===== src/rtl/target_reset_action_ctrl.sv =====
`default_nettype none
//------------------------------------------------------------------------------
// Module  : target_reset_action_ctrl
// Brief   : I3C Target Reset Pattern detector and RSTACT/escalation action engine.
//           Optional escalation window timer: TARGET_RESET_ESCALATION_TIMEOUT_EN
// Revision: 1.0 - initial release
//------------------------------------------------------------------------------
module target_reset_action_ctrl #(
    parameter int PATTERN_TRANSITIONS = 14,
    parameter int CNT_W               = $clog2(PATTERN_TRANSITIONS + 1),
    parameter int TIMEOUT_W           = 20
) (
    input  logic                 clk_i,
    input  logic                 rst_ni,
    input  logic                 enable_i,
    input  logic                 scl_low_i,
    input  logic                 scl_high_i,
    input  logic                 sda_posedge_i,
    input  logic                 sda_negedge_i,
    input  logic                 start_detected_i,
    input  logic                 stop_detected_i,
    input  logic                 rstact_valid_i,
    input  logic [7:0]           rstact_i,
    input  logic                 escalation_clear_i,
    input  logic [TIMEOUT_W-1:0] timeout_cycles_i,
    output logic                 pattern_detect_o,
    output logic                 periph_reset_o,
    output logic                 target_reset_o,
    output logic                 escalated_o,
    output logic [1:0]           armed_action_o
);

    localparam logic [1:0] c_ST_IDLE     = 2'd0;
    localparam logic [1:0] c_ST_AWAIT_SR = 2'd1;
    localparam logic [1:0] c_ST_AWAIT_P  = 2'd2;
    localparam logic [1:0] c_ST_FIRE     = 2'd3;

    localparam logic [1:0] c_ACT_NONE    = 2'd0;
    localparam logic [1:0] c_ACT_PERIPH  = 2'd1;
    localparam logic [1:0] c_ACT_TARGET  = 2'd2;
    localparam logic [1:0] c_ACT_DEFAULT = 2'd3;

    localparam logic [CNT_W-1:0] c_CNT_MAX = CNT_W'(PATTERN_TRANSITIONS);

    logic [1:0]       r_state;
    logic [1:0]       w_state_next;
    logic [CNT_W-1:0] r_cnt;
    logic [1:0]       r_edge_cnt;
    logic             r_pattern_detect;
    logic             r_periph_reset;
    logic             r_target_reset;
    logic             r_escalated;
    logic [1:0]       r_armed;

    logic w_sda_edge;
    logic w_fire_entry;
    logic w_rstact_legal;
    logic w_periph_act;
    logic w_target_act;
    logic w_timer_expire;

    assign w_sda_edge     = sda_posedge_i | sda_negedge_i;
    assign w_rstact_legal = (rstact_i[7:2] == 6'd0) && (rstact_i[1:0] != 2'd3);
    assign w_periph_act   = (r_armed == c_ACT_PERIPH) ||
                            ((r_armed == c_ACT_DEFAULT) && !r_escalated);
    assign w_target_act   = (r_armed == c_ACT_TARGET) ||
                            ((r_armed == c_ACT_DEFAULT) && r_escalated);

    always_comb begin
        w_state_next = r_state;
        w_fire_entry = 1'b0;
        if (!enable_i) begin
            w_state_next = c_ST_IDLE;
        end else begin
            case (r_state)
                c_ST_IDLE: begin
                    if (r_cnt == c_CNT_MAX) w_state_next = c_ST_AWAIT_SR;
                end
                c_ST_AWAIT_SR: begin
                    if (scl_low_i || (r_edge_cnt >= 2'd2)) begin
                        w_state_next = c_ST_IDLE;
                    end else if (start_detected_i && scl_high_i) begin
                        w_state_next = c_ST_AWAIT_P;
                    end
                end
                c_ST_AWAIT_P: begin
                    if (r_edge_cnt >= 2'd2) begin
                        w_state_next = c_ST_IDLE;
                    end else if (stop_detected_i && scl_high_i) begin
                        w_state_next = c_ST_FIRE;
                        w_fire_entry = 1'b1;
                    end
                end
                default: w_state_next = c_ST_IDLE;
            endcase
        end
    end

    always_ff @(posedge clk_i or negedge rst_ni) begin
        if (!rst_ni) begin
            r_state <= c_ST_IDLE;
        end else begin
            r_state <= w_state_next;
        end
    end

    // The first rising edge after SCL falls is the tail of the previous bit, not a pattern transition.
    always_ff @(posedge clk_i or negedge rst_ni) begin
        if (!rst_ni) begin
            r_cnt <= '0;
        end else if (!enable_i || (r_state != c_ST_IDLE) || scl_high_i) begin
            r_cnt <= '0;
        end else if ((r_cnt != c_CNT_MAX) &&
                     (sda_negedge_i || (sda_posedge_i && (r_cnt != '0)))) begin
            r_cnt <= r_cnt + 1'b1;
        end
    end

    always_ff @(posedge clk_i or negedge rst_ni) begin
        if (!rst_ni) begin
            r_edge_cnt <= 2'd0;
        end else if (!enable_i || (w_state_next != r_state)) begin
            r_edge_cnt <= 2'd0;
        end else if (w_sda_edge && (r_edge_cnt != 2'd3)) begin
            r_edge_cnt <= r_edge_cnt + 2'd1;
        end
    end

    always_ff @(posedge clk_i or negedge rst_ni) begin
        if (!rst_ni) begin
            r_pattern_detect <= 1'b0;
            r_periph_reset   <= 1'b0;
            r_target_reset   <= 1'b0;
        end else begin
            r_pattern_detect <= w_fire_entry;
            r_periph_reset   <= w_fire_entry && w_periph_act;
            r_target_reset   <= w_fire_entry && w_target_act;
        end
    end

    // A write landing with the firing pattern supersedes the single-use return to default.
    always_ff @(posedge clk_i or negedge rst_ni) begin
        if (!rst_ni) begin
            r_armed <= c_ACT_DEFAULT;
        end else if (rstact_valid_i && w_rstact_legal) begin
            r_armed <= rstact_i[1:0];
        end else if (w_fire_entry) begin
            r_armed <= c_ACT_DEFAULT;
        end
    end

    always_ff @(posedge clk_i or negedge rst_ni) begin
        if (!rst_ni) begin
            r_escalated <= 1'b0;
        end else if (w_fire_entry && (r_armed == c_ACT_DEFAULT)) begin
            r_escalated <= !r_escalated;
        end else if (escalation_clear_i || w_timer_expire) begin
            r_escalated <= 1'b0;
        end
    end

`ifdef TARGET_RESET_ESCALATION_TIMEOUT_EN
    logic [TIMEOUT_W-1:0] r_timer;
    logic                 r_timer_run;

    assign w_timer_expire = r_timer_run && r_escalated && (r_timer == TIMEOUT_W'(1));

    always_ff @(posedge clk_i or negedge rst_ni) begin
        if (!rst_ni) begin
            r_timer     <= '0;
            r_timer_run <= 1'b0;
        end else if (w_fire_entry && (r_armed == c_ACT_DEFAULT) && !r_escalated) begin
            r_timer     <= timeout_cycles_i;
            r_timer_run <= (timeout_cycles_i != '0);
        end else if (!r_escalated || w_timer_expire) begin
            r_timer_run <= 1'b0;
            if (w_timer_expire) r_timer <= '0;
        end else if (r_timer_run) begin
            r_timer <= r_timer - 1'b1;
        end
    end
`else
    logic w_unused_timeout;

    assign w_timer_expire   = 1'b0;
    assign w_unused_timeout = ^timeout_cycles_i;
`endif

    assign pattern_detect_o = r_pattern_detect;
    assign periph_reset_o   = r_periph_reset;
    assign target_reset_o   = r_target_reset;
    assign escalated_o      = r_escalated;
    assign armed_action_o   = r_armed;

endmodule
`default_nettype wire

===== config.mk =====
export PLATFORM = ihp-sg13g2
export DESIGN_NAME = target_reset_action_ctrl
export DESIGN_NICKNAME = d
export VERILOG_FILES = /design/src/rtl/target_reset_action_ctrl.sv
export SDC_FILE = /design/constraint.sdc
export NUM_CORES = 1
export LEC_CHECK = 0
export BUFFER_PORTS_ARGS = -buffer_cell sg13g2_buf_2
export CAP_MARGIN = 40
export CELL_PAD_IN_SITES_DETAIL_PLACEMENT = 0
export CELL_PAD_IN_SITES_GLOBAL_PLACEMENT = 2
export CORE_UTILIZATION = 26
export DETAILED_ROUTE_END_ITERATION = 10
export GPL_TIMING_DRIVEN = 0
export PLACE_DENSITY_LB_ADDON = 0.1
export SLEW_MARGIN = 20
export SYNTH_ARGS = -nofsm -noshare
export SYNTH_HDL_FRONTEND = slang
export SYNTH_SLANG_ARGS = --single-unit
export TNS_END_PERCENT = 50

===== constraint.sdc =====
create_clock -name clk_i -period 1.2 [get_ports clk_i]
set_clock_uncertainty 0.2 [all_clocks]
set_input_delay 0.12 -clock clk_i [delete_from_list [all_inputs] [get_ports clk_i]]
set_output_delay 0.12 -clock clk_i [all_outputs]
set_load 0.01 [all_outputs]

==> run summary, run 1 <==
Post-synth top area cell: dfrbpq_1
Hold crit path type: in -> reg
Fin crit share: 97.05%
Final Setup Violations: 0
Grt ovf: 0
Synth Flop Type: dfrbpq_1
Final Hold Viols: 1
Slowest Stage Delay on Critical Path: 360 ps
Crit Path Max Fanout: 2
GR Util All Layers: 3.338%
Grt Metal3 use: 5.878%
Die Width: 104.8 um
LEAKAGE: 192.6 nW
Diodes inserted: 0
First-pass GRT wire length: 3996 um
Residual DRC: 0
Peak VDD IR: 3603 uV
Worst path arrival time: 1030 ps
Status: complete, but fails checks
CP max stage cell: dlygate4sd3_1
Later-pin clock latency in the skew report: 170 ps
Synth cell count leaders: dfrbpq_1, nor2_1, inv_1
Dpl cell area: 1499 um2
Share of cells above drive strength 1: 29.41%
Mean Syn Cell Area: 16.45 um2
Setup CP Type: in -> reg
Seq/Total Area, Yosys: 54.15%
Cells taking the most area after synthesis: dfrbpq_1, nor2_1, mux2_1, o21ai_1, inv_1
Final WL: 2384 um
Tap cells: 0
FMAX: 858.7 MHz
Final worst slack: 35.44 ps
Max-fanout violation count: 0
Initial Util: 26.93%
Worst path cell trace: dlygate4sd3_1 -> buf_2 -> nor2_2 -> nand3_1 -> a221oi_1 -> and2_1
Detailed-route via count: 619
Largest net degree at the start of global routing: 9
Root Driver: buf_2
Nets: 160
Share of the synthesized area in the top cell type: 54.15%
Die Ht: 104.8 um
Initial antenna violation count: 0
Worst Max-Slew Pin Slew: 236.5 ps
Syn_nets: 116
Post-DRT Antenna Nets: 0
FP Rows: 18
Metal2 usage: 7.672%
GR Util Metal4: 0%
DP Wirelength: 1868 um
Design Area, Final: 1684 um2
Violations in the final reports: negative hold slack
CORE AREA: 4703 um2
Final std cells w/o fill: 119
Critical path's top delay family: buffers and inverters
CP startpoint kind: input pin
H-tree depth: 1
Tmin final: 1165 ps
Yosys cell types: 19
DR WL/cell: 20.03 um
Busiest metal layer after global routing: Metal2
CP Data Required Time: 1060 ps
Vias in the first global route: 707
Area grow syn2layout: 32.95%
Total power: 0.8860 mW
Final core utilization: 35.80%
Max-slew headroom: 90.57%
Synth Cell Area: 1266 um2
Flops & latches, synth: 14
Pwr dens: 526.2 nW/um2
Endpoint class of the critical path: flip-flop
CTS Sinks: 14
CTS tree: built
Max-slew violation count: 0
Clock-pin slew on the worst setup and hold paths: 70 ps
Port Buffer Count: 24
DP Cell Count: 103
Yosys warns: 1
Placement Setup Slack: -76.88 ps
Global placement routability congestion: 0.5208
TritonRoute pass-1 iters: 3
Num CTS Buffers: 3
Worst R2R Setup Slack: 80 ps
Mapped Cells: 77
Hold buffers post-CTS: 6
Bufs on Longest Clock Path: 2
Max-cap violations: 0
Worst Path Buf+Inv: 2
Via density: 5.202
RSZ-0062 raised after global routing: true
Die area: 10980 um2
Num ports: 45
Total negative slack: 0 ps
Final hold slack: -49.01 ps
DRT iter0 DRCs: 26
-- worst paths after layout --
kind                                          end              start  depth (start not counted)
worst min-delay path             pattern_detect_o    stop_detected_i                          3
worst min register to register     target_reset_o  armed_action_o[0]                          2
worst max-delay path                r_edge_cnt[1]          scl_low_i                          6
min in group asynchronous           r_edge_cnt[1]             rst_ni                          2
worst max register to register      r_edge_cnt[1]         r_state[1]                          6
max in group asynchronous       armed_action_o[1]             rst_ni                          3
-- power breakdown --
group          switching (mW)  internal (mW)
logic                  0.0416         0.0544
registers             0.00837          0.643
clock network          0.0881         0.0504
total                   0.138          0.748
-- final cells by class --
type	instances	area [um2]
Sequential cell	14	689.5
Timing Repair Buffer	39	382.8
Fill cell	327	3019
Inverter	10	58.06
Multi-Input combinational cell	53	526.2
Clock buffer	3	27.22
-- routing by layer --
metal	wire, um	up-vias	part of all wire (%)
Metal5	0	-	0
Metal4	12	0	0.50
Metal3	1188	2	50
Metal2	1183	269	50
Metal1	-	348	-
-- worst reg2reg max path, stage by stage (launching register included) --
cell and delay (ps):
dfrbpq_2 220, nor2b_2 110, nand4_1 150, inv_2 80, buf_2 90, a221oi_1 50, and2_1 110
-- repair_timing --
| item | in CTS | in global routing |
|---|---|---|
| hold endpoints to repair | 6 | 1 |
| setup endpoints to repair | 5 | 3 |
| pin swaps | 1 | 5 |
| setup buffers | 3 | 4 |
| resized for setup | 1 | 3 |
-- cells by family after synthesis --
logic type	after synthesis	share of synthesized area (%)
compound gates	10	8.166
xor+xnor	3	3.438
buf+inv	10	4.585
flops	14	54.15
mux	3	4.298
simple gates	37	25.36
-- flip-flops by register name, summed over array words and instances (netlist names) --
name,flops
armed_action_o,2
r_edge_cnt,2
target_reset_o,1
r_state,2
escalated_o,1
pattern_detect_o,1
periph_reset_o,1
r_cnt,4
-- layout by cell type, fill, tap and decap left out, types with 3 or more instances in the layout --
| cell | Yosys | final |
|---|---|---|
| buf_2 | 0 | 28 |
| nor2_1 | 14 | 13 |
| dfrbpq_1 | 14 | 12 |
| inv_1 | 8 | 8 |
| buf_1 | 0 | 8 |
| o21ai_1 | 6 | 6 |
| dlygate4sd3_1 | 0 | 6 |
| nor3_1 | 4 | 4 |
| nand2b_1 | 4 | 4 |
| nand2_1 | 3 | 3 |
| nand3_1 | 3 | 3 |
| and2_1 | 3 | 3 |
| mux2_1 | 3 | 3 |
| xnor2_1 | 3 | 3 |
(Power assumes the default switching activity.)
==> inputs of run 2 (changes only) <==
--- a/config.mk
+++ b/config.mk
@@ -5,14 +5,14 @@
 export SDC_FILE = /design/constraint.sdc
 export NUM_CORES = 1
 export LEC_CHECK = 0
-export BUFFER_PORTS_ARGS = -buffer_cell sg13g2_buf_2
+export BUFFER_PORTS_ARGS = -buffer_cell sg13g2_buf_1
 export CAP_MARGIN = 40
 export CELL_PAD_IN_SITES_DETAIL_PLACEMENT = 0
 export CELL_PAD_IN_SITES_GLOBAL_PLACEMENT = 2
 export CORE_UTILIZATION = 26
 export DETAILED_ROUTE_END_ITERATION = 10
 export GPL_TIMING_DRIVEN = 0
-export PLACE_DENSITY_LB_ADDON = 0.1
+export PLACE_DENSITY = 0.89
 export SLEW_MARGIN = 20
 export SYNTH_ARGS = -nofsm -noshare
 export SYNTH_HDL_FRONTEND = slang
==> run summary, run 2 (synthesis gave the netlist of run 1 again) <==
Initial Util: 26.93% (unchanged)
H-tree depth: 1 (unchanged)
DRT iter0 DRCs: 37 (+42%)
RSZ-0062 raised after global routing: true
Total negative slack: 0 ps (unchanged)
DP Cell Count: 103 (unchanged)
Die Width: 104.8 um (unchanged)
FF/Latch Area: 687.7 um2 (-0.26%)
Initial antenna violation count: 0 (unchanged)
Fin crit share: 96.97% (about the same)
DR WL/cell: 20.18 um (+0.74%)
Violations in the final reports: negative hold slack
Peak VDD IR: 1248 uV (-65%)
Final Hold Viols: 1 (unchanged)
Tmin final: 1164 ps (-0.9390 ps)
Max-slew headroom: 91.20% (+0.64 points)
Die area: 10980 um2 (unchanged)
CORE AREA: 4703 um2 (unchanged)
Vias in the first global route: 661 (-6.5%)
Later-pin clock latency in the skew report: 170 ps (about the same)
Global placement routability congestion: 0.5597 (+7.5%)
CTS tree: built
Final core utilization: 33.95% (-1.9 points)
Detailed-route via count: 606 (-2.1%)
Setup CP Type: reg -> reg
Hold buffers post-CTS: 4 (-2)
Clock-pin slew on the worst setup and hold paths: 80 ps (about the same)
Worst path arrival time: 1020 ps (about the same)
Pwr dens: 547.7 nW/um2 (+4.1%)
Grt ovf: 0 (unchanged)
Commonest non-fill, non-tap cell in the layout: buf_1
Final hold slack: -38.87 ps (+10.13 ps)
Commonest non-fill, non-tap cells in the layout: buf_1, nor2_1, dfrbpq_1, inv_1, o21ai_1
Largest register FFs: 4 (unchanged)
Max-cap violations: 0 (unchanged)
Diodes inserted: 0 (unchanged)
Final std cells w/o fill: 116 (-2.5%)
Nets: 157 (-1.9%)
Tap cells: 0 (unchanged)
Endpoint class of the critical path: flip-flop
Residual DRC: 0 (unchanged)
Filler cells: 333 (+1.8%)
Status: complete, but fails checks
First-pass GRT wire length: 3823 um (-4.3%)
TritonRoute pass-1 iters: 4 (+1)
Die Ht: 104.8 um (unchanged)
Area grow syn2layout: 26.07%
Worst R2R Path Depth: 5 (-1)
Share of cells above drive strength 1: 7.759% (-22 points)
Max-slew violation count: 0 (unchanged)
CP startpoint kind: flip-flop
GR Util All Layers: 3.155% (-0.18 points)
Max-fanout violation count: 0 (unchanged)
Area occupied by multi-input gates: 526.2 um2 (unchanged)
Final Setup Violations: 0 (unchanged)
Cell depth of the worst hold path: 3 (unchanged)
Largest net degree at the start of global routing: 9 (unchanged)
Num ports: 45 (unchanged)
Root Driver: buf_2
FMAX: 859.4 MHz (about the same)
Num CTS Buffers: 3 (unchanged)
FP Rows: 18 (unchanged)
DP Wirelength: 1926 um (+3.1%)
CTS Sinks: 14 (unchanged)
Post-DRT Antenna Nets: 0 (unchanged)
Via density: 5.224 (+0.43%)
Final WL: 2341 um (-1.8%)
Crit Path Max Fanout: 6 (+4)
Port Buffer Count: 24 (unchanged)
Worst R2R Setup Slack: 40 ps (-40 ps)
Worst Max-Slew Pin Slew: 220.6 ps (-15.97 ps)
Total power: 0.8744 mW (-1.3%)
Hold crit path type: in -> reg
Bufs on Longest Clock Path: 2 (unchanged)
CP Data Required Time: 1060 ps (about the same)
LEAKAGE: 195.3 nW (+1.4%)
Largest Register: r_cnt
run 2: worst max-delay path: stages (launching register included):
cell	delay (ps)
dfrbpq_2	220
nor2b_2	110
nand4_1	190
inv_2	100
nand3_1	90
mux2_1	150
run 2: through the flow:
stage | setup WS (ps) | hold WS (ps) | area (um2)
2_1_floorplan | 103.3 | 17.01 | 1266
6_report | 36.38 | -38.87 | 1597
3_5_place_dp | -59.80 | 118.2 | 1455
5_1_grt | -53.50 | -32.78 | 1597
3_3_place_gp | -26.31 | 115.5 | 1441
4_1_cts | 8.707 | -37.00 | 1555
run 2: area by class of cell:
cell class | instances | share of cell area, %
Sequential cell | 14 | 43.07
Multi-Input combinational cell | 53 | 32.95
Timing Repair Buffer | 36 | 18.64
Inverter | 10 | 3.636
Clock buffer | 3 | 1.705
run 2: where the power goes:
group	switching [mW]	total, mW	internal [mW]
registers	0.00821	0.650	0.642
clock network	0.0883	0.139	0.0504
logic	0.0419	0.0855	0.0436
run 2: metal layers:
| metal | wire (um) | vias to the layer above | track usage (%) |
|---|---|---|---|
| Metal3 | 1095 | 3 | 5.244 |
| Metal5 | 0 | - | 0 |
| Metal2 | 1233 | 258 | 7.672 |
| Metal1 | - | 345 | - |
| Metal4 | 12 | 0 | 0 |
run 2: path summary, 6_finish.rpt:
check,startpoint,endpoint
max,r_state[1],escalated_o
min,stop_detected_i,pattern_detect_o
max reg2reg,r_state[1],escalated_o
min reg2reg,armed_action_o[0],target_reset_o
max in group asynchronous,rst_ni,armed_action_o[1]
min in group asynchronous,rst_ni,r_state[1]
run 2: timing repair:
action | 4_1_cts | 5_1_grt
gates resized for setup | 0 | 2
pin swaps | 1 | 4
endpoints found under the setup margin | 1 | 1
hold endpoints to repair | 5 | 1
setup buffers | 1 | 5
==> inputs of run 3 (changes only) <==
--- a/config.mk
+++ b/config.mk
@@ -9,10 +9,11 @@
 export CAP_MARGIN = 40
 export CELL_PAD_IN_SITES_DETAIL_PLACEMENT = 0
 export CELL_PAD_IN_SITES_GLOBAL_PLACEMENT = 2
-export CORE_UTILIZATION = 26
+export CORE_ASPECT_RATIO = 0.7
+export CORE_UTILIZATION = 23
 export DETAILED_ROUTE_END_ITERATION = 10
 export GPL_TIMING_DRIVEN = 0
-export PLACE_DENSITY = 0.89
+export PLACE_DENSITY = 0.84
 export SLEW_MARGIN = 20
 export SYNTH_ARGS = -nofsm -noshare
 export SYNTH_HDL_FRONTEND = slang
==> constraint.sdc (replaced) <==
create_clock -name clk_i -period 0.95 [get_ports clk_i]
set_clock_uncertainty 0.2 [all_clocks]
set_input_delay 0.095 -clock clk_i [delete_from_list [all_inputs] [get_ports clk_i]]
set_output_delay 0.095 -clock clk_i [all_outputs]
set_load 0.01 [all_outputs]
==> run summary, run 3 (synthesis gave the netlist of run 1 again) <==
Final WL: 2392 um (+2.2%)
Max-slew headroom: 90.84% (-0.36 points)
Vias in the first global route: 623 (-5.7%)
H-tree depth: 1 (unchanged)
Pwr dens: 718.0 nW/um2 (+31%)
Max-slew violation count: 0 (unchanged)
Largest net degree at the start of global routing: 9 (unchanged)
Commonest non-fill, non-tap cell in the layout: buf_1
LEAKAGE: 239.3 nW (+23%)
Hold buffers post-CTS: 3 (-1)
Global placement routability congestion: 0.4852 (-13%)
Largest register FFs: 4 (unchanged)
Crit Path Max Fanout: 3 (-3)
Violations in the final reports: negative hold slack, negative setup slack
FF/Latch Area: 689.5 um2 (+0.26%)
Worst path arrival time: 970 ps (-50 ps)
TritonRoute pass-1 iters: 4 (unchanged)
Die Width: 123.7 um (+18%)
Residual DRC: 0 (unchanged)
Peak VDD IR: 2489 uV (+99%)
Area occupied by multi-input gates: 542.5 um2 (+3.1%)
Num CTS Buffers: 3 (unchanged)
Comb pwr share: 8.9% (-0.9 points)
RSZ-0062 raised after global routing: true
FP Rows: 16 (-2)
Power Internal: 0.9962 mW (+35%)
Max-cap violations: 0 (unchanged)
Status: complete, but fails checks
Initial Util: 23.71% (-3.2 points)
Area grow syn2layout: 29.51%
Cell depth of the worst hold path: 3 (unchanged)
Grt Metal3 use: 4.307% (-0.94 points)
Placement Setup Slack: -215.1 ps (-155.3 ps)
Initial antenna violation count: 0 (unchanged)
Grt ovf: 0 (unchanged)
Final Setup Violations: 9 (+9)
GR Util All Layers: 2.981% (-0.17 points)
Final core utilization: 30.71% (-3.2 points)
Via density: 5.112 (-2.1%)
Largest Register: r_cnt
Total power: 1.178 mW (+35%)
DP Wirelength: 1948 um (+1.1%)
Worst R2R Path Depth: 5 (unchanged)
Root Driver: buf_4
Metal2 usage: 8.201% (+0.53 points)
CTS Sinks: 14 (unchanged)
Metal3 wire len: 918 um (-16%)
Total negative slack: -968.2 ps (-968.2 ps)
Fin crit share: 116.5% (+20 points)
Hold crit path type: in -> reg
Final hold slack: -29.07 ps (+9.802 ps)
Worst R2R Setup Slack: -160 ps (-190 ps)
Final worst slack: -156.6 ps (-193.0 ps)
Detailed-route via count: 593 (-2.1%)
DRT iter0 DRCs: 24 (-35%)
CP Data Required Time: 810 ps (-250 ps)
Metal2 WL: 1420 um (+15%)
Worst Max-Slew Pin Slew: 229.6 ps (+9.073 ps)
Final Hold Viols: 8 (+7)
Num ports: 45 (unchanged)
DR WL/cell: 20.62 um (+2.2%)
Later-pin clock latency in the skew report: 180 ps (about the same)
Post-DRT Antenna Nets: 0 (unchanged)
GR Util Metal4: 0% (unchanged)
Clk network pwr share: 20.9% (+5.0 points)
Switching Fraction: 15.39% (-0.44 points)
Nets: 156 (-0.64%)
Diodes inserted: 0 (unchanged)
Setup CP Type: reg -> reg
Max-fanout violation count: 0 (unchanged)
Tap cells: 0 (unchanged)
Die area: 12010 um2 (+9.4%)
Metal4 wire length: 53 um (+340%)
Net Switching: 0.1813 mW (+31%)
Tmin final: 1107 ps (-56.99 ps)
Flop pwr share: 70.3% (-4.0 points)
Bufs on Longest Clock Path: 2 (unchanged)
Clock-pin slew on the worst setup and hold paths: 50 ps (-30 ps)
Die Ht: 97.09 um (-7.4%)
Busiest metal layer after global routing: Metal2
FMAX: 903.6 MHz (+5.2%)
First-pass GRT wire length: 3859 um (+0.94%)
Filler cells: 359 (+7.8%)
CP startpoint kind: flip-flop
Share of cells above drive strength 1: 13.79% (+6.0 points)
Endpoint class of the critical path: flip-flop
Port Buffer Count: 24 (unchanged)
CORE AREA: 5342 um2 (+14%)
Commonest non-fill, non-tap cells in the layout: buf_1, dfrbpq_1, nor2_1, inv_1, o21ai_1
CTS tree: built
==> run 3: layer usage <==
metal | share of wire [%] | vias up
Metal4 | 2.2 | 0
Metal1 | - | 348
Metal5 | 0 | -
Metal3 | 38 | 14
Metal2 | 59 | 231
==> run 3: worst paths after layout <==
path / startpoint / endpoint
worst max-delay path: r_state[1] / escalated_o
worst min-delay path: enable_i / r_state[1]
worst max register to register: r_state[1] / escalated_o
worst min register to register: r_state[0] / r_state[0]
max in group asynchronous: rst_ni / escalated_o
min in group asynchronous: rst_ni / r_cnt[2]
==> run 3: layout make-up <==
cell class                 count  area share (%)
sequential                    14           42.04
timing repair buffer          35           18.25
multi-input combinational     53           33.08
clock buffer                   4           3.097
inverter                      10           3.540
==> run 3: through the flow <==
step                cells  area (um2)
floorplan              77        1268
global placement      101        1442
detailed placement    103        1457
CTS                   118        1640
global route          116        1640
finish                116        1640
==> run 3: repair_timing <==
item,4_1_cts,5_1_grt
setup endpoints to repair,10,13
setup buffers,8,3
hold endpoints to repair,5,1
pin swaps,3,4
gates resized for setup,3,4
==> run 3: critical path: stages (launching register included) <==
cell and delay (ps):
dfrbpq_2 200, nor2b_2 110, nand4_1 160, inv_2 80, nand3_1 90, mux2_1 140
==> run 3: power groups by stage <==
stage | Sequential [mW] | Combinational [mW] | Clock, mW
after global routing | 0.828 | 0.118 | 0.278
after CTS | 0.827 | 0.103 | 0.251
after global placement | 0.837 | 0.0894 | 0
after floorplan | 0.836 | 0.0507 | 0
final | 0.828 | 0.104 | 0.246
after detailed placement | 0.839 | 0.0929 | 0
